The PDK used here is IHP SG13G2 with a modified .lib file: the timing, capacitance and power values were changed, while the .lef, .gds and wire RC files are unchanged. All results below are for the modified .lib, and differ from what the original PDK gives.

$ cat src/rtl/kernel_run_sequencer.sv
// Multi-run driver for an HLS kernel: reset/start/wait per run, latency measurement, watchdog abort.
// Optional run statistics (stat_min/stat_max/stat_sum) are built when KRS_STATS_EN is defined.
module kernel_run_sequencer #(
    parameter int unsigned CYC_W       = 32,
    parameter int unsigned RUNS_W      = 8,
    parameter int unsigned TIMEOUT_CYC = 200000000,
    parameter int unsigned RES_DEPTH   = 4
) (
    input  logic                       clock,
    input  logic                       reset,
    input  logic                       go,
    input  logic [RUNS_W-1:0]          num_runs,
    output logic                       busy,
    output logic                       seq_done,
    output logic                       kernel_rst_n,
    output logic                       kernel_start,
    input  logic                       kernel_done,
    output logic                       res_valid,
    input  logic                       res_ready,
    output logic [2+RUNS_W+CYC_W-1:0]  res_data
`ifdef KRS_STATS_EN
    ,
    output logic [CYC_W-1:0]           stat_min,
    output logic [CYC_W-1:0]           stat_max,
    output logic [CYC_W+RUNS_W-1:0]    stat_sum
`endif
);

    localparam int unsigned REC_W = 2 + RUNS_W + CYC_W;
    localparam int unsigned PTR_W = $clog2(RES_DEPTH);
    localparam logic [CYC_W-1:0] TimeoutVal = CYC_W'(TIMEOUT_CYC);
    localparam logic [1:0] StatOk      = 2'b01;
    localparam logic [1:0] StatTimeout = 2'b10;

    typedef enum logic [2:0] {
        StIdle, StRst0, StRst1, StStart, StWait, StReport, StFin
    } state_e;

    state_e              state_q;
    logic [RUNS_W-1:0]   runs_q;
    logic [RUNS_W-1:0]   run_idx_q;
    logic [CYC_W-1:0]    cyc_q;
    logic [CYC_W-1:0]    cycles_q;
    logic [1:0]          status_q;
    logic                pushed_q;

    logic [REC_W-1:0]    fifo_mem [RES_DEPTH];
    logic [PTR_W-1:0]    wr_ptr_q;
    logic [PTR_W-1:0]    rd_ptr_q;
    logic [PTR_W:0]      count_q;
    logic                full;
    logic                push;
    logic                pop;

    assign full      = (count_q == (PTR_W+1)'(RES_DEPTH));
    assign res_valid = (count_q != '0);
    assign res_data  = fifo_mem[rd_ptr_q];
    assign pop       = res_valid && res_ready;
    // A pop in the same cycle frees the slot, so a full FIFO can still accept the push.
    assign push      = (state_q == StReport) && !pushed_q && (!full || pop);

    always_ff @(posedge clock) begin
        if (push) begin
            fifo_mem[wr_ptr_q] <= {status_q, run_idx_q, cycles_q};
        end
    end

    always_ff @(posedge clock) begin
        if (reset) begin
            wr_ptr_q <= '0;
            rd_ptr_q <= '0;
            count_q  <= '0;
        end else begin
            if (push) wr_ptr_q <= wr_ptr_q + 1'b1;
            if (pop)  rd_ptr_q <= rd_ptr_q + 1'b1;
            if (push && !pop)      count_q <= count_q + 1'b1;
            else if (!push && pop) count_q <= count_q - 1'b1;
        end
    end

    always_ff @(posedge clock) begin
        if (reset) begin
            state_q      <= StIdle;
            busy         <= 1'b0;
            seq_done     <= 1'b0;
            kernel_rst_n <= 1'b0;
            kernel_start <= 1'b0;
            pushed_q     <= 1'b0;
            runs_q       <= '0;
            run_idx_q    <= '0;
            cyc_q        <= '0;
            cycles_q     <= '0;
            status_q     <= StatOk;
        end else begin
            seq_done     <= 1'b0;
            kernel_start <= 1'b0;
            kernel_rst_n <= 1'b1;
            unique case (state_q)
                StIdle: begin
                    if (go) begin
                        if (num_runs == '0) begin
                            seq_done <= 1'b1;
                        end else begin
                            runs_q       <= num_runs;
                            run_idx_q    <= '0;
                            busy         <= 1'b1;
                            kernel_rst_n <= 1'b0;
                            state_q      <= StRst0;
                        end
                    end
                end
                StRst0: begin
                    kernel_rst_n <= 1'b0;
                    state_q      <= StRst1;
                end
                StRst1: begin
                    kernel_start <= 1'b1;
                    cyc_q        <= CYC_W'(1);
                    state_q      <= StStart;
                end
                StStart, StWait: begin
                    // Done is checked before the watchdog so a done on the limit cycle is OK.
                    if (kernel_done) begin
                        status_q <= StatOk;
                        cycles_q <= cyc_q;
                        state_q  <= StReport;
                    end else if (cyc_q >= TimeoutVal) begin
                        status_q <= StatTimeout;
                        cycles_q <= TimeoutVal;
                        state_q  <= StReport;
                    end else begin
                        cyc_q   <= cyc_q + 1'b1;
                        state_q <= StWait;
                    end
                end
                StReport: begin
                    if (!pushed_q) begin
                        if (push) begin
                            if (status_q == StatTimeout || run_idx_q == runs_q - 1'b1) begin
                                seq_done <= 1'b1;
                                state_q  <= StFin;
                            end else begin
                                pushed_q <= 1'b1;
                            end
                        end
                    end else if (!full) begin
                        // Next run starts only once its result is guaranteed a slot.
                        pushed_q     <= 1'b0;
                        run_idx_q    <= run_idx_q + 1'b1;
                        kernel_rst_n <= 1'b0;
                        state_q      <= StRst0;
                    end
                end
                StFin: begin
                    busy    <= 1'b0;
                    state_q <= StIdle;
                end
                default: state_q <= StIdle;
            endcase
        end
    end

`ifdef KRS_STATS_EN
    always_ff @(posedge clock) begin
        if (reset || (state_q == StIdle && go)) begin
            stat_min <= '1;
            stat_max <= '0;
            stat_sum <= '0;
        end else if (push && status_q == StatOk) begin
            if (cycles_q < stat_min) stat_min <= cycles_q;
            if (cycles_q > stat_max) stat_max <= cycles_q;
            stat_sum <= stat_sum + (CYC_W+RUNS_W)'(cycles_q);
        end
    end
`endif

endmodule

$ cat config.mk
export PLATFORM = ihp-sg13g2
export DESIGN_NAME = kernel_run_sequencer
export DESIGN_NICKNAME = d
export VERILOG_FILES = /design/src/rtl/kernel_run_sequencer.sv
export SDC_FILE = /design/constraint.sdc
export NUM_CORES = 1
export LEC_CHECK = 0
export BUFFER_PORTS_ARGS = -buffer_cell sg13g2_buf_2
export CAP_MARGIN = 20
export CORE_UTILIZATION = 62
export CTS_BUF_LIST = sg13g2_buf_8
export DETAILED_ROUTE_END_ITERATION = 6
export LIB_FILES = /design/modified/sg13g2_stdcell_typ_1p20V_25C.lib
export PLACE_DENSITY = 0.88
export REMOVE_ABC_BUFFERS = 1
export SETUP_SLACK_MARGIN = 0.02
export SLEW_MARGIN = 20
export SYNTH_ARGS = -nofsm -noshare
export SYNTH_HDL_FRONTEND = slang
export SYNTH_SLANG_ARGS = --single-unit
$ cat constraint.sdc
create_clock -name clock -period 2.75 [get_ports clock]
set_clock_uncertainty 0.15 [all_clocks]
set_input_delay 0.275 -clock clock [delete_from_list [all_inputs] [get_ports clock]]
set_output_delay 0.275 -clock clock [all_outputs]
set_load 0.005 [all_outputs]
$ cat ihp-sg13g2_excerpts/config.mk
# From ihp-sg13g2/config.mk (excerpt)
# A value set with ?= is a default, which the design's own settings replace.
export DONT_USE_CELLS += \
sg13g2_lgcp_1 \
sg13g2_sighold \
sg13g2_slgcp_1 \
sg13g2_dfrbp_2
export MIN_ROUTING_LAYER    ?= Metal2
export MAX_ROUTING_LAYER    ?= Metal5
$ cat ihp-sg13g2_excerpts/tech.lef
# From ihp-sg13g2/lef/sg13g2_tech.lef (excerpt)
LAYER Metal1
  TYPE ROUTING ;
  DIRECTION HORIZONTAL ;
  PITCH 0.42 ;
  WIDTH 0.16 ;
END Metal1
LAYER Metal2
  TYPE ROUTING ;
  DIRECTION VERTICAL ;
  PITCH 0.48 ;
  WIDTH 0.20 ;
END Metal2
LAYER Metal3
  TYPE ROUTING ;
  DIRECTION HORIZONTAL ;
  PITCH 0.42 ;
  WIDTH 0.20 ;
END Metal3
LAYER Metal4
  TYPE ROUTING ;
  DIRECTION VERTICAL ;
  PITCH 0.48 ;
  WIDTH 0.20 ;
END Metal4
LAYER Metal5
  TYPE ROUTING ;
  DIRECTION HORIZONTAL ;
  PITCH 0.42 ;
  WIDTH 0.20 ;
END Metal5
# From ihp-sg13g2/lef/sg13g2_stdcell.lef (excerpt)
SITE CoreSite
  CLASS CORE ;
  SIZE 0.48 BY 3.78 ;
END CoreSite
$ cat ihp-sg13g2_excerpts/setRC.tcl
# From ihp-sg13g2/setRC.tcl (excerpt)
# Resistance in kohm and capacitance in pF, per um of wire. Final timing uses extracted values instead.
set_layer_rc -layer Metal2 -resistance 2.53519E-03 -capacitance 1.69121E-04
set_layer_rc -layer Metal3 -resistance 1.54329E-03 -capacitance 1.82832E-04
set_layer_rc -layer Metal4 -resistance 6.31424E-04 -capacitance 1.66454E-04
set_layer_rc -layer Metal5 -resistance 6.84051E-04 -capacitance 8.57431E-05
set_wire_rc -signal -resistance 2.07259E-03 -capacitance 1.73072E-04
set_wire_rc -clock -resistance 2.48603E-03 -capacitance 1.44812E-04
$ cat ihp-sg13g2_excerpts/modified/cells.lib
/* modified .lib: these are not the original PDK's values */
/* An excerpt, not the whole library; the values are the modified ones that the flow read. It holds,
   for a selection of cell families, the type with the most instances after synthesis (run 1). It
   also covers part of the worst setup path after synthesis (run 1). Some of that path's arcs have
   their delay table, with only the index points near the path's slews and loads. Where several
   tables fit an arc's edges, the slowest sets its delay; tables that set no delay on this path are
   left out. The other tables are samples, cut to their first index points. Everything else is left
   out. */
/* /design/modified/sg13g2_stdcell_typ_1p20V_25C.lib (modified) */
library (sg13g2_stdcell_typ_1p20V_25C) {
  delay_model : table_lookup;
  capacitive_load_unit (1,pf);
  leakage_power_unit : "1pW";
  time_unit : "1ns";
  voltage_unit : "1V";
  nom_voltage : 1.2;
  power_lut_template (POWER_7x7ds1) {
    variable_1 : input_transition_time;
    variable_2 : total_output_net_capacitance;
  }
  lu_table_template (TIMING_DELAY_7x7ds1) {
    variable_1 : input_net_transition;
    variable_2 : total_output_net_capacitance;
  }
  power_lut_template (passive_POWER_7x1ds1) {
    variable_1 : input_transition_time;
  }
  cell (sg13g2_a21oi_1) {
    area : 9.072;
    cell_leakage_power : 85.8578;
    pin (Y) {
      direction : "output";
      function : "!((A1*A2)+B1)";
      timing () {
        related_pin : "A1";
        timing_sense : negative_unate;
        timing_type : combinational;
        cell_rise (TIMING_DELAY_7x7ds1) {
          index_1 ("0.0186, 0.0966, 0.174");
          index_2 ("0.001, 0.0234");
          values ( \
            "0.0403428, 0.153685", \
            "0.0624771, 0.181599", \
            "0.0745935, 0.205069" \
          );
        }
      }
    }
    pin (A1) {
      direction : "input";
      capacitance : 0.00340573;
    }
    pin (A2) {
      direction : "input";
      capacitance : 0.00344592;
    }
    pin (B1) {
      direction : "input";
      capacitance : 0.00325247;
    }
  }
  cell (sg13g2_and2_1) {
    area : 9.072;
    cell_leakage_power : 108.712;
    pin (X) {
      direction : "output";
      function : "(A*B)";
      timing () {
        related_pin : "A";
        timing_sense : positive_unate;
        timing_type : combinational;
        cell_rise (TIMING_DELAY_7x7ds1) {
          index_1 ("0.0186, 0.0966, 0.174");
          index_2 ("0.001, 0.0234, 0.039");
          values ( \
            "0.0609937, 0.124275, 0.164482", \
            "0.0906082, 0.154785, 0.194922", \
            "0.110042, 0.174979, 0.215324" \
          );
        }
      }
    }
    pin (A) {
      direction : "input";
      capacitance : 0.00292394;
    }
    pin (B) {
      direction : "input";
      capacitance : 0.00291654;
    }
  }
  cell (sg13g2_buf_1) {
    area : 7.2576;
    cell_leakage_power : 76.1187;
    pin (X) {
      direction : "output";
      function : "A";
    }
    pin (A) {
      direction : "input";
      capacitance : 0.00312348;
    }
  }
  cell (sg13g2_buf_8) {
    area : 23.5872;
    pin (X) {
      direction : "output";
      function : "A";
      timing () {
        related_pin : "A";
        timing_sense : positive_unate;
        timing_type : combinational;
        cell_rise (TIMING_DELAY_7x7ds1) {
          index_1 ("0.0186, 0.0966, 0.174, 0.3294");
          index_2 ("0.001, 0.1872, 0.312");
          values ( \
            "0.0815708, 0.187918, 0.251964", \
            "0.136771, 0.244835, 0.308663", \
            "0.172683, 0.283614, 0.347305", \
            "0.224612, 0.342059, 0.405235" \
          );
        }
      }
    }
    pin (A) {
      direction : "input";
      capacitance : 0.0118208;
    }
  }
  cell (sg13g2_dfrbpq_1) {
    area : 48.9888;
    cell_leakage_power : 316.52;
    pin (Q) {
      direction : "output";
      function : "IQ";
      timing () {
        related_pin : "CLK";
        timing_sense : non_unate;
        timing_type : rising_edge;
        cell_rise (TIMING_DELAY_7x7ds1) {
          index_1 ("0.0186, 0.0966, 0.174");
          index_2 ("0.001, 0.0234");
          values ( \
            "0.248536, 0.352274", \
            "0.308274, 0.412926", \
            "0.349088, 0.453548" \
          );
        }
      }
    }
    pin (CLK) {
      direction : "input";
      capacitance : 0.00357289;
      internal_power () {
        rise_power (passive_POWER_7x1ds1) {
          index_1 ("0.0186, 0.0966, 0.174");
          values ( \
            "0.0110468, 0.0106605, 0.0106869" \
          );
        }
      }
    }
    pin (D) {
      direction : "input";
      capacitance : 0.00183131;
    }
    pin (RESET_B) {
      direction : "input";
      capacitance : 0.00656179;
    }
    ff (IQ,IQN) {
      clear : "RESET_B'";
      clocked_on : "CLK";
      next_state : "D";
    }
  }
  cell (sg13g2_inv_1) {
    area : 5.4432;
    cell_leakage_power : 42.8422;
    pin (Y) {
      direction : "output";
      function : "!(A)";
      timing () {
        related_pin : "A";
        timing_sense : negative_unate;
        timing_type : combinational;
        cell_fall (TIMING_DELAY_7x7ds1) {
          index_1 ("0.0966, 0.174");
          index_2 ("0.001, 0.0234, 0.039");
          values ( \
            "0.0412716, 0.122564, 0.161701", \
            "0.0524231, 0.157971, 0.204019" \
          );
        }
      }
    }
    pin (A) {
      direction : "input";
      capacitance : 0.00324022;
    }
  }
  cell (sg13g2_mux2_1) {
    area : 18.144;
    cell_leakage_power : 243.876;
    pin (X) {
      direction : "output";
      function : "(!S*A0)+(S*A1)";
      timing () {
        related_pin : "S";
        timing_sense : negative_unate;
        timing_type : combinational;
        when : "(A0 * !A1)";
        cell_fall (TIMING_DELAY_7x7ds1) {
          index_1 ("0.0186, 0.0966, 0.174");
          index_2 ("0.001, 0.0234, 0.039");
          values ( \
            "0.19405, 0.286558, 0.337135", \
            "0.240789, 0.333196, 0.383944", \
            "0.270572, 0.362814, 0.413771" \
          );
        }
      }
      internal_power () {
        related_pin : "S";
        rise_power (POWER_7x7ds1) {
          index_1 ("0.0186, 0.0966, 0.174");
          index_2 ("0.001, 0.0234");
          values ( \
            "0.0061722, 0.00643101", \
            "0.00611009, 0.00635578", \
            "0.00608888, 0.00628642" \
          );
        }
      }
    }
    pin (A0) {
      direction : "input";
      capacitance : 0.00336447;
    }
    pin (A1) {
      direction : "input";
      capacitance : 0.00349038;
    }
    pin (S) {
      direction : "input";
      capacitance : 0.00611088;
    }
  }
  cell (sg13g2_nand2_1) {
    area : 7.2576;
    cell_leakage_power : 72.3086;
    pin (Y) {
      direction : "output";
      function : "!(A*B)";
    }
    pin (A) {
      direction : "input";
      capacitance : 0.00294365;
    }
    pin (B) {
      direction : "input";
      capacitance : 0.00303768;
    }
  }
  cell (sg13g2_nand3b_1) {
    area : 12.7008;
    pin (Y) {
      direction : "output";
      function : "!(!A_N*B*C)";
      timing () {
        related_pin : "C";
        timing_sense : negative_unate;
        timing_type : combinational;
        cell_fall (TIMING_DELAY_7x7ds1) {
          index_1 ("0.0186, 0.0966, 0.174");
          index_2 ("0.001, 0.0234");
          values ( \
            "0.0554159, 0.180606", \
            "0.078404, 0.208795", \
            "0.0937756, 0.232786" \
          );
        }
      }
    }
    pin (A_N) {
      direction : "input";
      capacitance : 0.00226701;
    }
    pin (B) {
      direction : "input";
      capacitance : 0.00303255;
    }
    pin (C) {
      direction : "input";
      capacitance : 0.00304964;
    }
  }
  cell (sg13g2_nor2_1) {
    area : 7.2576;
    cell_leakage_power : 67.168;
    pin (Y) {
      direction : "output";
      function : "!(A+B)";
      internal_power () {
        related_pin : "B";
        rise_power (POWER_7x7ds1) {
          index_1 ("0.0186, 0.0966");
          index_2 ("0.001, 0.0234, 0.039");
          values ( \
            "0.00126675, 0.00150368, 0.0015051", \
            "0.00121944, 0.00136004, 0.00138018" \
          );
        }
      }
    }
    pin (A) {
      direction : "input";
      capacitance : 0.00337515;
    }
    pin (B) {
      direction : "input";
      capacitance : 0.00324016;
    }
  }
  cell (sg13g2_nor2_2) {
    area : 10.8864;
    pin (Y) {
      direction : "output";
      function : "!(A+B)";
      timing () {
        related_pin : "B";
        timing_sense : negative_unate;
        timing_type : combinational;
        cell_rise (TIMING_DELAY_7x7ds1) {
          index_1 ("0.0186, 0.0966, 0.174");
          index_2 ("0.001, 0.0234");
          values ( \
            "0.0326139, 0.104283", \
            "0.0541641, 0.139904", \
            "0.0652533, 0.169694" \
          );
        }
      }
    }
    pin (A) {
      direction : "input";
      capacitance : 0.00644169;
    }
    pin (B) {
      direction : "input";
      capacitance : 0.0062208;
    }
  }
  cell (sg13g2_o21ai_1) {
    area : 9.072;
    cell_leakage_power : 93.7136;
    pin (Y) {
      direction : "output";
      function : "!((A1+A2)*B1)";
      timing () {
        related_pin : "A1";
        timing_sense : negative_unate;
        timing_type : combinational;
        cell_rise (TIMING_DELAY_7x7ds1) {
          index_1 ("0.0186, 0.0966, 0.174");
          index_2 ("0.001, 0.0234");
          values ( \
            "0.102267, 0.342149", \
            "0.145883, 0.391729", \
            "0.174243, 0.43416" \
          );
        }
      }
    }
    pin (A1) {
      direction : "input";
      capacitance : 0.0034727;
    }
    pin (A2) {
      direction : "input";
      capacitance : 0.00344082;
    }
    pin (B1) {
      direction : "input";
      capacitance : 0.00330592;
    }
  }
  cell (sg13g2_or2_1) {
    area : 9.072;
    cell_leakage_power : 95.3628;
    pin (X) {
      direction : "output";
      function : "(A+B)";
      timing () {
        related_pin : "A";
        timing_sense : positive_unate;
        timing_type : combinational;
        cell_rise (TIMING_DELAY_7x7ds1) {
          index_1 ("0.0186, 0.0966");
          index_2 ("0.001, 0.0234, 0.039");
          values ( \
            "0.0862411, 0.187182, 0.253634", \
            "0.143102, 0.244843, 0.311376" \
          );
        }
      }
    }
    pin (A) {
      direction : "input";
      capacitance : 0.00269094;
    }
    pin (B) {
      direction : "input";
      capacitance : 0.00250386;
    }
  }
  cell (sg13g2_tiehi) {
    area : 7.2576;
    cell_leakage_power : 67.3567;
    pin (L_HI) {
      direction : "output";
      function : "1";
    }
  }
  cell (sg13g2_xor2_1) {
    area : 14.5152;
    cell_leakage_power : 142.309;
    pin (X) {
      direction : "output";
      function : "(A^B)";
      timing () {
        related_pin : "A";
        timing_sense : non_unate;
        timing_type : combinational;
        cell_rise (TIMING_DELAY_7x7ds1) {
          index_1 ("0.0186, 0.0966, 0.174");
          index_2 ("0.001, 0.0234, 0.039");
          values ( \
            "0.0816294, 0.265027, 0.390636", \
            "0.121402, 0.311036, 0.437054", \
            "0.145741, 0.349766, 0.476838" \
          );
        }
      }
    }
    pin (A) {
      direction : "input";
      capacitance : 0.00712413;
    }
    pin (B) {
      direction : "input";
      capacitance : 0.00636816;
    }
  }
}
The following results are with the modified .lib, not the original.
# Yosys cells after proc, flatten, opt, wreduce, memory -nomap -nowiden
# Memory sizes are Yosys's and may differ from the RTL's. A register that Yosys moved wholly into a read port is not among the register bits.
# Cells that the tools add are included.
# word_totals
n_memories	1
reg_bits	97
output_inout_bits	47
ramBits	168
# mem_list
memory	words	word_bits	read_ports	rd_clocked_by_memory_dff	write_ports	line	text
fifo_mem	4	42	1	1	1	47	logic [REC_W-1:0] fifo_mem [RES_DEPTH];
# classes
n_eq_ne	18
muxes	44
n_reduce_logical	26
bitwise	1
order_cmp	1
n_addsub	7
# ops
op	n
two-way mux 32 bit	4
one-hot mux 32 bit (2 select lines)	1
adder 32 x 1 -> 32 bit (second input constant)	1
>= comparator 32 x 28 -> 1 bit (second input constant)	1
two-way mux 8 bit	4
two-way mux 3 bit	8
two-way mux 1 bit	18
one-hot mux 8 bit (2 select lines)	1
one-hot mux 3 bit (5 select lines)	1
== test 3 bit (second input constant)	4
!= test 2 bit (second input constant)	6
AND reduction 5 bit	2
nonzero test 2 bit	5
AND reduction 3 bit	3
adder 8 x 1 -> 8 bit (second input constant)	1
== test 8 bit	1
logical NOT 8 bit	1
two-way mux 2 bit	4
subtractor 8 x 1 -> 8 bit (second input constant)	1
== test 3 x 2 -> 1 bit (second input constant)	2
!= test 3 bit (second input constant)	2
logical AND 1 bit	5
adder 2 x 1 -> 2 bit (second input constant)	2
logical NOT 1 bit	4
13 further kinds	15

# Depth between registers and ports, before layout
# Gate-level depths: netlist (run 1).
# logic_depth
depth_word	8
ltp_mapped	10
depth_no_buf	6

# Worst setup path after synthesis (run 1)
# No wires, ideal clock.
# synth_timing
kind	register to register
from	register state_q[2]
to	memory fifo_mem[0][37] in the netlist's numbering
synth_period_minus_slack_ps	2100
setup_slack_ps	650
arrival_time_ps	1744
n_path_buf	4
path_stages_with_launch	11
cell_sequence	dfrbpq_1 -> buf_8 -> nand3b_1 -> buf_4 -> nor2_2 -> nor2b_2 -> inv_1 -> nor3_2 -> buf_8 -> buf_16 -> mux2_1
# synth_via
elab_chain_len	5
# synth_rtl
element	line	text
start: declaration	39	state_e state_q;
start signal: assignment	83	state_q <= StIdle;
start signal: assignment	108	state_q <= StRst0;
start signal: assignment	114	state_q <= StRst1;
== test 3 bit	60	assign push = (state_q == StReport) && !pushed_q && (!full || pop);
logical AND 1 bit (2 in series)	60	
two-way mux 1 bit	63	if (push) begin
two-way mux 1 bit (not written as such)	64	fifo_mem[wr_ptr_q] <= {status_q, run_idx_q, cycles_q};
end: declaration	47	
# Every way passes these cells.

# The excerpt's cells in the synthesized netlist (run 1)
# synth_cells_by_type
cell	n	area_um2
dfrbpq_1	267	13080.0
mux2_1	172	3120.8
nor2_1	71	515.3
nand2_1	58	420.9
a21oi_1	50	453.6
buf_1	40	290.3
xor2_1	27	391.9
o21ai_1	26	235.9
and2_1	17	154.2
inv_1	16	87.1
buf_8	14	330.2
or2_1	6	54.4
nand3b_1	5	63.5
nor2_2	2	21.8
tiehi	1	7.3
other types (21)	237	4073.0
total	1009	23300.2

# Slew, load and delay along the worst setup path after synthesis (run 1)
# No wires, ideal clock.
# synth_launch
kind	register to register
launch_clock_arrival_ns	0.0000
# synth_path_arcs
cell	arc	edges	in_slew_ns	load_cap_pF	cell_delay_ns
dfrbpq_1	CLK->Q	rise->rise	0.0000	0.0120	0.2852
buf_8	A->X	rise->rise	0.0945	0.0355	0.1553
nand3b_1	C->Y	rise->fall	0.0500	0.0049	0.0868
buf_4	A->X	fall->fall	0.0641	0.0318	0.1545
nor2_2	B->Y	fall->rise	0.0584	0.0196	0.1091
nor2b_2	B_N->Y	rise->rise	0.1072	0.0160	0.1725
inv_1	A->Y	rise->fall	0.0980	0.0120	0.0816
nor3_2	C->Y	fall->rise	0.0590	0.0120	0.1144
buf_8	A->X	rise->rise	0.1270	0.1080	0.2136
buf_16	A->X	rise->rise	0.1008	0.0617	0.1565
mux2_1	S->X	rise->fall	0.0477	0.0018	0.2150
# synth_capture
arrival_time_ns	1.7445
required_time_ns	2.3949
setup_slack_ns	0.6504

The following results are with the modified .lib, not the original.
==> results of run 1 <==
-- what timing repair did --
| action | 4_1_cts | 5_1_grt |
|---|---|---|
| endpoints found under the hold margin | 9 | 0 |
| hold buffers | 9 | 0 |
| cloned | 0 | 0 |
| endpoints found under the setup margin | 1 | 1 |
| resized for setup | 1 | 1 |
-- worst max-delay path, delay by kind of cell, from the launching register on --
family	cells	cell delay, ps
buf+inv	3	870
mux	1	420
flops	1	310
-- path summary, 6_finish.rpt --
kind | start | to | slack, ps
min | res_ready | count_q[2] | 50
min reg2reg | cyc_q[28] | cyc_q[28] | 290
max | flip-flop | res_data[4] | 230
max reg2reg | cyc_q[28] | cyc_q[3] | 240
-- synth_stat cells (all sizes together), types with 16 or more instances --
master | number | area (sq um)
dfrbpq | 267 | 13100
mux2 | 172 | 3120
buf | 86 | 1370
nor2 | 73 | 537
nand2 | 58 | 421
a21oi | 50 | 454
mux4 | 42 | 1600
nor3 | 40 | 377
nand3 | 38 | 345
xor2 | 27 | 392
o21ai | 26 | 236
nand4 | 18 | 196
and2 | 17 | 154
inv | 16 | 87.1
-- sequential cells by signal (all words and copies together) (netlist names), named ones only --
| name | flops |
|---|---|
| cyc_q | 32 |
| seq_done | 1 |
| fifo_mem | 168 |
| busy | 1 |
| runs_q | 8 |
| cycles_q | 32 |
| pushed_q | 1 |
| count_q | 3 |
| rd_ptr_q | 2 |
| kernel_start | 1 |
| wr_ptr_q | 2 |
| kernel_rst_n | 1 |
| state_q | 3 |
| status_q | 2 |
| run_idx_q | 8 |
-- metal layers --
layer	global-route usage, %	vias up	wire length [microns]
Metal5	0	-	5
Metal2	23.7	3700	20200
Metal3	14.9	173	15800
Metal4	0.0667	2	1080
Metal1	-	4382	-
-- area by class of cell --
class                   count  area share (%)
clock buffers              49            4.34
clock inverters             1          0.0408
inverters                  16           0.327
multi-input cells         639            32.9
flip-flops and latches    267            49.1
tie cells                 267            7.27
repair buffers            175            6.10
-- power by group through the flow --
stage          clock network, uW  logic (uW)  registers (uW)
3_3_place_gp                   0         434            5510
6_report                    2290         469            5430
4_1_cts                     2320         455            5430
2_1_floorplan                  0         285            5500
3_5_place_dp                   0         444            5520
5_1_grt                     2450         521            5430
-- logic make-up after synthesis --
kind of cell	share of synthesized area, %
simple gates	11.2
other cells	0.0311
buf+inv	6.25
compound gates	4.03
xor+xnor	2.06
mux	20.3
flops	56.1
-- through the flow --
stage          power [uW]  hold slack (ps)
2_1_floorplan        5790              197
3_3_place_gp         5950              260
3_5_place_dp         5960              267
4_1_cts              8200             20.1
5_1_grt              8410             39.7
6_report             8190             47.4
==> flow_metrics.env, run 1 <==
export IMPL_status="completed"
export IMPL_cts_setup_buffers=0
export IMPL_die_w_microns=229
export IMPL_critPathRequiredTime_ps=2330
export IMPL_avgRoutedWirePerCell_microns=26.2
export IMPL_die_h_microns=229
export IMPL_min_path_cells=4
export IMPL_finalNetCount=1422
export IMPL_peakVddDrop_mv=6.40
export IMPL_ys_flop_type="dfrbpq_1"
export IMPL_cpMaxStageDelayCell="mux4_1"
export IMPL_path_max_fanout=8
export IMPL_nFillCells=1489
export IMPL_finalSetupTns_ps=0
export IMPL_via_count=8257
export IMPL_hp_class="in -> reg"
export IMPL_rsz0062_at_grt="no"
export IMPL_area_growth_pct=14.4
export IMPL_ant_nets=0
export IMPL_stdcell_count=1414
export IMPL_antenna_found_initial=0
export IMPL_yosys_warnings=1
export IMPL_synth_distinct_cells=36
export IMPL_internal_power_uw=6650
export IMPL_cts_max_path_buffers=3
export IMPL_final_max_slew_violation_count=0
export IMPL_placed_cells=1355
export IMPL_comb_power_share_pct=5.7
export IMPL_dieArea_sq_um=52400
export IMPL_initial_core_util_pct=63.7
export IMPL_r2r_cells=7
export IMPL_start_kind="flip-flop"
export IMPL_critical_path_class="reg -> out"
export IMPL_max_freq_mhz=397
export IMPL_routed_wl_mm=37.0
export IMPL_overflow=0
export IMPL_drtIter0Drc=388
export IMPL_htreeDepth=3
export IMPL_slew_limit_headroom_pct=79.7
export IMPL_drive_above_1_share_pct=10.2
export IMPL_crit_top_cell="buf_2"
export IMPL_cpPeakStageDelay_ps=420
export IMPL_clk_pin_slew_ps=50
export IMPL_route_detailed_drc=0
export IMPL_hold_violations=0
export IMPL_fin_area_sq_um=26700
export IMPL_synth_seq_cells=267
export IMPL_clockPowerShare_pct=28.0
export IMPL_setup_violations=0
export IMPL_synth_avg_cell_area_sq_um=23.1
export IMPL_taps=0
export IMPL_syn_instance_count=1009
export IMPL_grt_total_usage_pct=9.46
export IMPL_dr_pass1_iters=5
export IMPL_grt_pass1_wl_mm=59.2
export IMPL_cts_tree="done"
export IMPL_seq_area_frac_synth_pct=56.1
export IMPL_drv_fanout=0
export IMPL_p_leak_uw=0.781
export IMPL_fin_crit_ps=2520
export IMPL_io_pins=60
export IMPL_syn_area_sq_um=23300
export IMPL_layout_common_cells="267 x dfrbpq_1, 267 x tiehi, 172 x mux2_1"
export IMPL_regArea_sq_um=13100
export IMPL_core_area_sq_um=36600
export IMPL_numPortBuffers=59
export IMPL_worstPathCellList="buf_2, buf_4, mux4_1, buf_2"
export IMPL_cts_buffers=43
export IMPL_clock_sinks=267
export IMPL_postPlaceCellArea_sq_um=25300
export IMPL_std_cell_rows=50
export IMPL_pwr_share_seq_pct=66.3
export IMPL_finalCritPeriodShare_pct=91.6
export IMPL_hpwl_mm=27.9
export IMPL_worstPathArrival_ps=2090
export IMPL_powerDensity_nw_per_um2=307
export IMPL_end_kind="output pin"
export IMPL_drv_cap=0
export IMPL_vias_per_cell=5.84
export IMPL_final_setup_worst_slack_ps=232
export IMPL_diodes=0
export IMPL_p_switching_uw=1540
export IMPL_grt_start_max_net_pins=9
export IMPL_worstMarginPinSlew_ps=510
export IMPL_final_core_util_pct=72.9
export IMPL_clockRootBuffer="buf_8"
export IMPL_netSwitchingFraction_pct=18.8
export IMPL_grt_pass1_vias=8781
export IMPL_multi_input_area_sq_um=8760
export IMPL_insertion_delay_ps=500
export IMPL_pre_cts_ws_ps=305
export IMPL_globalplace_congestion=0.508
Power figures use the tool's default switching activity.
==> inputs of run 2 (changes only) <==
--- a/config.mk
+++ b/config.mk
@@ -7,13 +7,14 @@
 export LEC_CHECK = 0
 export BUFFER_PORTS_ARGS = -buffer_cell sg13g2_buf_2
 export CAP_MARGIN = 20
-export CORE_UTILIZATION = 62
+export CORE_UTILIZATION = 55
 export CTS_BUF_LIST = sg13g2_buf_8
 export DETAILED_ROUTE_END_ITERATION = 6
 export LIB_FILES = /design/modified/sg13g2_stdcell_typ_1p20V_25C.lib
-export PLACE_DENSITY = 0.88
+export PLACE_DENSITY = 0.79
 export REMOVE_ABC_BUFFERS = 1
 export SETUP_SLACK_MARGIN = 0.02
+export SKIP_CTS_REPAIR_TIMING = 1
 export SLEW_MARGIN = 20
 export SYNTH_ARGS = -nofsm -noshare
 export SYNTH_HDL_FRONTEND = slang
The following results are with the modified .lib, not the original.
==> flow_metrics.env, run 2 (synthesis results as in run 1) <==
export IMPL_status="completed"
export IMPL_vias_per_cell=5.77
export IMPL_pre_cts_ws_ps=273
export IMPL_diodes=0
export IMPL_comb_power_share_pct=5.7
export IMPL_pwr_share_seq_pct=66.1
export IMPL_htreeDepth=3
export IMPL_grt_pass1_wl_mm=58.4
export IMPL_grt_start_max_net_pins=9
export IMPL_core_area_sq_um=41900
export IMPL_io_pins=60
export IMPL_power_uw=8210
export IMPL_insertion_delay_ps=500
export IMPL_crit_top_cell="buf_2"
export IMPL_peakVddDrop_mv=3.42
export IMPL_final_setup_worst_slack_ps=153
export IMPL_initial_core_util_pct=55.6
export IMPL_hp_class="in -> reg"
export IMPL_largest_reg_flops=168
export IMPL_overflow=0
export IMPL_dr_pass1_iters=4
export IMPL_largest_register="fifo_mem"
export IMPL_finalSetupTns_ps=0
export IMPL_fin_area_sq_um=26700
export IMPL_grt_pass1_vias=8734
export IMPL_cpMaxStageDelayCell="mux4_1"
export IMPL_end_kind="output pin"
export IMPL_avgRoutedWirePerCell_microns=26.0
export IMPL_critical_path_class="reg -> out"
export IMPL_clk_pin_slew_ps=60
export IMPL_clockPowerShare_pct=28.2
export IMPL_start_kind="flip-flop"
export IMPL_hold_violations=0
export IMPL_rsz0062_at_grt="no"
export IMPL_max_freq_mhz=385
export IMPL_cts_buffers=43
export IMPL_postPlaceCellArea_sq_um=25400
export IMPL_p_switching_uw=1550
export IMPL_clockRootBuffer="buf_8"
export IMPL_fin_crit_ps=2600
export IMPL_p_leak_uw=1.16
export IMPL_via_count=8173
export IMPL_die_w_microns=241
export IMPL_placed_cells=1358
export IMPL_route_detailed_drc=0
export IMPL_critPathRequiredTime_ps=2330
export IMPL_internal_power_uw=6650
export IMPL_clock_sinks=267
export IMPL_mostFrequentLayoutCell="tiehi"
export IMPL_drtIter0Drc=396
export IMPL_cts_tree="done"
export IMPL_layout_common_cells="267 x tiehi, 266 x dfrbpq_1, 172 x mux2_1"
export IMPL_antenna_found_initial=0
export IMPL_cpPeakStageDelay_ps=460
export IMPL_taps=0
export IMPL_grt_total_usage_pct=8.40
export IMPL_finalNetCount=1425
export IMPL_area_growth_pct=14.6
export IMPL_setup_violations=0
export IMPL_hpwl_mm=27.5
export IMPL_slew_limit_headroom_pct=81.9
export IMPL_worstPathArrival_ps=2170
export IMPL_numPortBuffers=59
export IMPL_dieArea_sq_um=58000
export IMPL_finalCritPeriodShare_pct=94.4
export IMPL_ant_nets=0
export IMPL_routed_wl_mm=36.9
export IMPL_drive_above_1_share_pct=10.3
export IMPL_reg_largest_list="fifo_mem (168), cyc_q (32), cycles_q (32)"
export IMPL_cts_max_path_buffers=3
export IMPL_globalplace_congestion=0.497
export IMPL_worstPathCellList="buf_8, buf_2, mux4_1, buf_2"
export IMPL_drv_cap=0
export IMPL_std_cell_rows=54
export IMPL_path_max_fanout=8
export IMPL_drv_fanout=0
export IMPL_final_max_slew_violation_count=0
export IMPL_die_h_microns=241
export IMPL_stdcell_count=1417
export IMPL_powerDensity_nw_per_um2=307
export IMPL_worstMarginPinSlew_ps=454
export IMPL_netSwitchingFraction_pct=18.9
run 2: cell count changes in the layout (fill, tap and decap cells not counted), sizes merged:
cell	change
buf	+3
run 2: final timing paths:
path | cells past startpoint | slack [ps] | startpoint | endpoint
hold / removal | 7 | 50 | go | state_q[0]
setup / recovery | 4 | 150 | flip-flop | res_data[25]
setup reg to reg | 8 | 200 | cyc_q[14] | cycles_q[1]
hold reg to reg | 1 | 290 | cyc_q[28] | cyc_q[28]
run 2: routing by layer:
metal   up-vias  part of all wire (%)  wire, microns  global-route usage (%)
Metal1     4396                     -              -                       -
Metal2     3658                    54          19900                    20.9
Metal3      119                    44          16300                    13.4
Metal4        0                   1.8            652                  0.0452
Metal5        -                     0              0                       0
run 2: final cells by class:
cell class / instances / area [sq um]
Fill cell: 1934 / 15200
Sequential cell: 267 / 13100
Multi-Input combinational cell: 639 / 8760
Tie cell: 267 / 1940
Timing Repair Buffer: 178 / 1680
Clock buffer: 49 / 1160
Inverter: 16 / 87.1
Clock inverter: 1 / 10.9
run 2: per-stage QoR:
stage,hold WS [ps],utilization [%]
after global routing,27.6,63.7
after floorplan,197,-
final,52.9,63.7
after CTS,-187,63.3
after detailed placement,259,60.6
after global placement,263,60.6
run 2: critical path: cells and delay by family (launching register included):
family,cells,cell delay [ps]
mux,1,460
flops,1,420
buf+inv,3,790
run 2: power by group through the flow:
| stage | sequential (uW) | combinational [uW] | clock [uW] |
|---|---|---|---|
| after floorplan | 5500 | 285 | 0 |
| after CTS | 5430 | 453 | 2340 |
| after global routing | 5430 | 520 | 2470 |
| after detailed placement | 5520 | 449 | 0 |
| final | 5430 | 467 | 2310 |
| after global placement | 5510 | 441 | 0 |
==> inputs of run 3 (changes only) <==
--- a/config.mk
+++ b/config.mk
@@ -12,7 +12,6 @@
 export DETAILED_ROUTE_END_ITERATION = 6
 export LIB_FILES = /design/modified/sg13g2_stdcell_typ_1p20V_25C.lib
 export PLACE_DENSITY = 0.79
-export REMOVE_ABC_BUFFERS = 1
 export SETUP_SLACK_MARGIN = 0.02
 export SKIP_CTS_REPAIR_TIMING = 1
 export SLEW_MARGIN = 20
The following results are with the modified .lib, not the original.
==> flow_metrics.env, run 3 (synthesis results as in run 1) <==
export IMPL_status="completed"
export IMPL_worstMarginPinSlew_ps=623
export IMPL_numPortBuffers=59
export IMPL_diodes=0
export IMPL_largest_register="fifo_mem"
export IMPL_start_kind="flip-flop"
export IMPL_reg_largest_list="fifo_mem (168), cyc_q (32), cycles_q (32)"
export IMPL_routed_wl_mm=36.3
export IMPL_internal_power_uw=6650
export IMPL_p_leak_uw=1.16
export IMPL_initial_core_util_pct=55.6
export IMPL_crit_top_cell="buf_2"
export IMPL_p_switching_uw=1540
export IMPL_path_max_fanout=8
export IMPL_layout_common_cells="267 x tiehi, 266 x dfrbpq_1, 172 x mux2_1"
export IMPL_wl_metal3_mm=15.6
export IMPL_final_core_util_pct=63.6
export IMPL_avgRoutedWirePerCell_microns=25.8
export IMPL_drtIter0Drc=342
export IMPL_cp_top_family="buffers and inverters"
export IMPL_taps=0
export IMPL_finalCritPeriodShare_pct=91.6
export IMPL_powerDensity_nw_per_um2=307
export IMPL_cts_max_path_buffers=3
export IMPL_worstPathArrival_ps=2090
export IMPL_die_w_microns=241
export IMPL_hpwl_mm=26.8
export IMPL_clock_sinks=267
export IMPL_largest_reg_flops=168
export IMPL_insertion_delay_ps=500
export IMPL_drv_fanout=0
export IMPL_grt_start_max_net_pins=9
export IMPL_finalNetCount=1418
export IMPL_nFillCells=1946
export IMPL_cts_tree="done"
export IMPL_netSwitchingFraction_pct=18.7
export IMPL_pwr_share_seq_pct=66.3
export IMPL_setup_violations=0
export IMPL_worstPathCellList="buf_2, buf_4, mux4_1, buf_2"
export IMPL_htreeDepth=3
export IMPL_comb_power_share_pct=5.7
export IMPL_final_max_slew_violation_count=0
export IMPL_clk_pin_slew_ps=50
export IMPL_hold_violations=0
export IMPL_cts_buffers=43
export IMPL_peakVddDrop_mv=9.34
export IMPL_globalplace_congestion=0.487
export IMPL_antenna_found_initial=0
export IMPL_rsz0062_at_grt="yes"
export IMPL_critical_path_class="reg -> out"
export IMPL_overflow=0
export IMPL_crit_buf_inv=3
export IMPL_end_kind="output pin"
export IMPL_hp_class="in -> reg"
export IMPL_clockPowerShare_pct=28.0
export IMPL_io_pins=60
export IMPL_dr_pass1_iters=5
export IMPL_std_cell_rows=54
export IMPL_drv_cap=0
export IMPL_clockRootBuffer="buf_8"
export IMPL_drt_metal2_wl_mm=19.9
export IMPL_core_area_sq_um=41900
export IMPL_vias_per_cell=5.79
export IMPL_grt_total_usage_pct=8.41
export IMPL_metal4_length_microns=838
export IMPL_critPathRequiredTime_ps=2330
export IMPL_area_growth_pct=14.4
export IMPL_grt_pass1_wl_mm=58.5
export IMPL_slew_limit_headroom_pct=75.1
export IMPL_cpMaxStageDelayCell="mux4_1"
export IMPL_max_freq_mhz=397
export IMPL_route_detailed_drc=0
export IMPL_top_layer="Metal4"
export IMPL_fin_crit_ps=2520
export IMPL_drive_above_1_share_pct=10.6
export IMPL_cpPeakStageDelay_ps=410
export IMPL_reg2reg_from="cyc_q[9]"
export IMPL_hp_start="res_ready"
export IMPL_dieArea_sq_um=58000
export IMPL_ant_nets=0
export IMPL_grt_pass1_vias=8701
export IMPL_mostFrequentLayoutCell="tiehi"
export IMPL_via_count=8158
export IMPL_die_h_microns=241
export IMPL_finalSetupTns_ps=0
==> run 3: path summary, 6_finish.rpt <==
| path | cells after the start | slack, ps | endpoint |
|---|---|---|---|
| hold / removal | 4 | 40 | count_q[2] |
| setup / recovery | 4 | 230 | res_data[0] |
| hold reg to reg | 1 | 290 | cyc_q[31] |
| setup reg to reg | 7 | 260 | cyc_q[17] |
==> run 3: power groups by stage <==
| stage | Clock (uW) | Sequential [uW] | Combinational, uW |
|---|---|---|---|
| detailed placement | 0 | 5520 | 447 |
| CTS | 2330 | 5430 | 450 |
| floorplan | 0 | 5490 | 380 |
| global placement | 0 | 5510 | 439 |
| global route | 2470 | 5440 | 519 |
| finish | 2300 | 5430 | 465 |
==> run 3: tightest hold or removal path: stages <==
cell	delay [ps]
buf_2	150
nor3_1	80
a21oi_1	70
nor4_1	50
==> run 3: metal layers <==
| metal | vias to the layer above | GRT usage, % |
|---|---|---|
| Metal3 | 140 | 13.1 |
| Metal4 | 0 | 0.0151 |
| Metal1 | 4382 | - |
| Metal5 | - | 0 |
| Metal2 | 3636 | 21.4 |
==> run 3: area by class of cell <==
cell class	count	area [sq um]	share of cell area, %
sequential	267	13100	49.1
multi-input combinational	639	8760	32.9
tie	267	1940	7.27
timing repair buffer	171	1630	6.10
clock buffer	49	1160	4.34
inverter	16	87.1	0.327
clock inverter	1	10.9	0.0408
==> run 3: per-stage QoR <==
stage / setup WS (ps) / cells / cell area (sq um) / hold WS, ps / total power (uW)
after CTS: 87.2 / 1397 / 26500 / -186 / 8210
final: 232 / 1410 / 26700 / 41.4 / 8190
after global routing: 17.0 / 1410 / 26700 / 32.0 / 8430
after global placement: 361 / 1347 / 25300 / 264 / 5950
after detailed placement: 227 / 1347 / 25300 / 276 / 5970
after floorplan: 650 / 1275 / 25200 / 237 / 5870
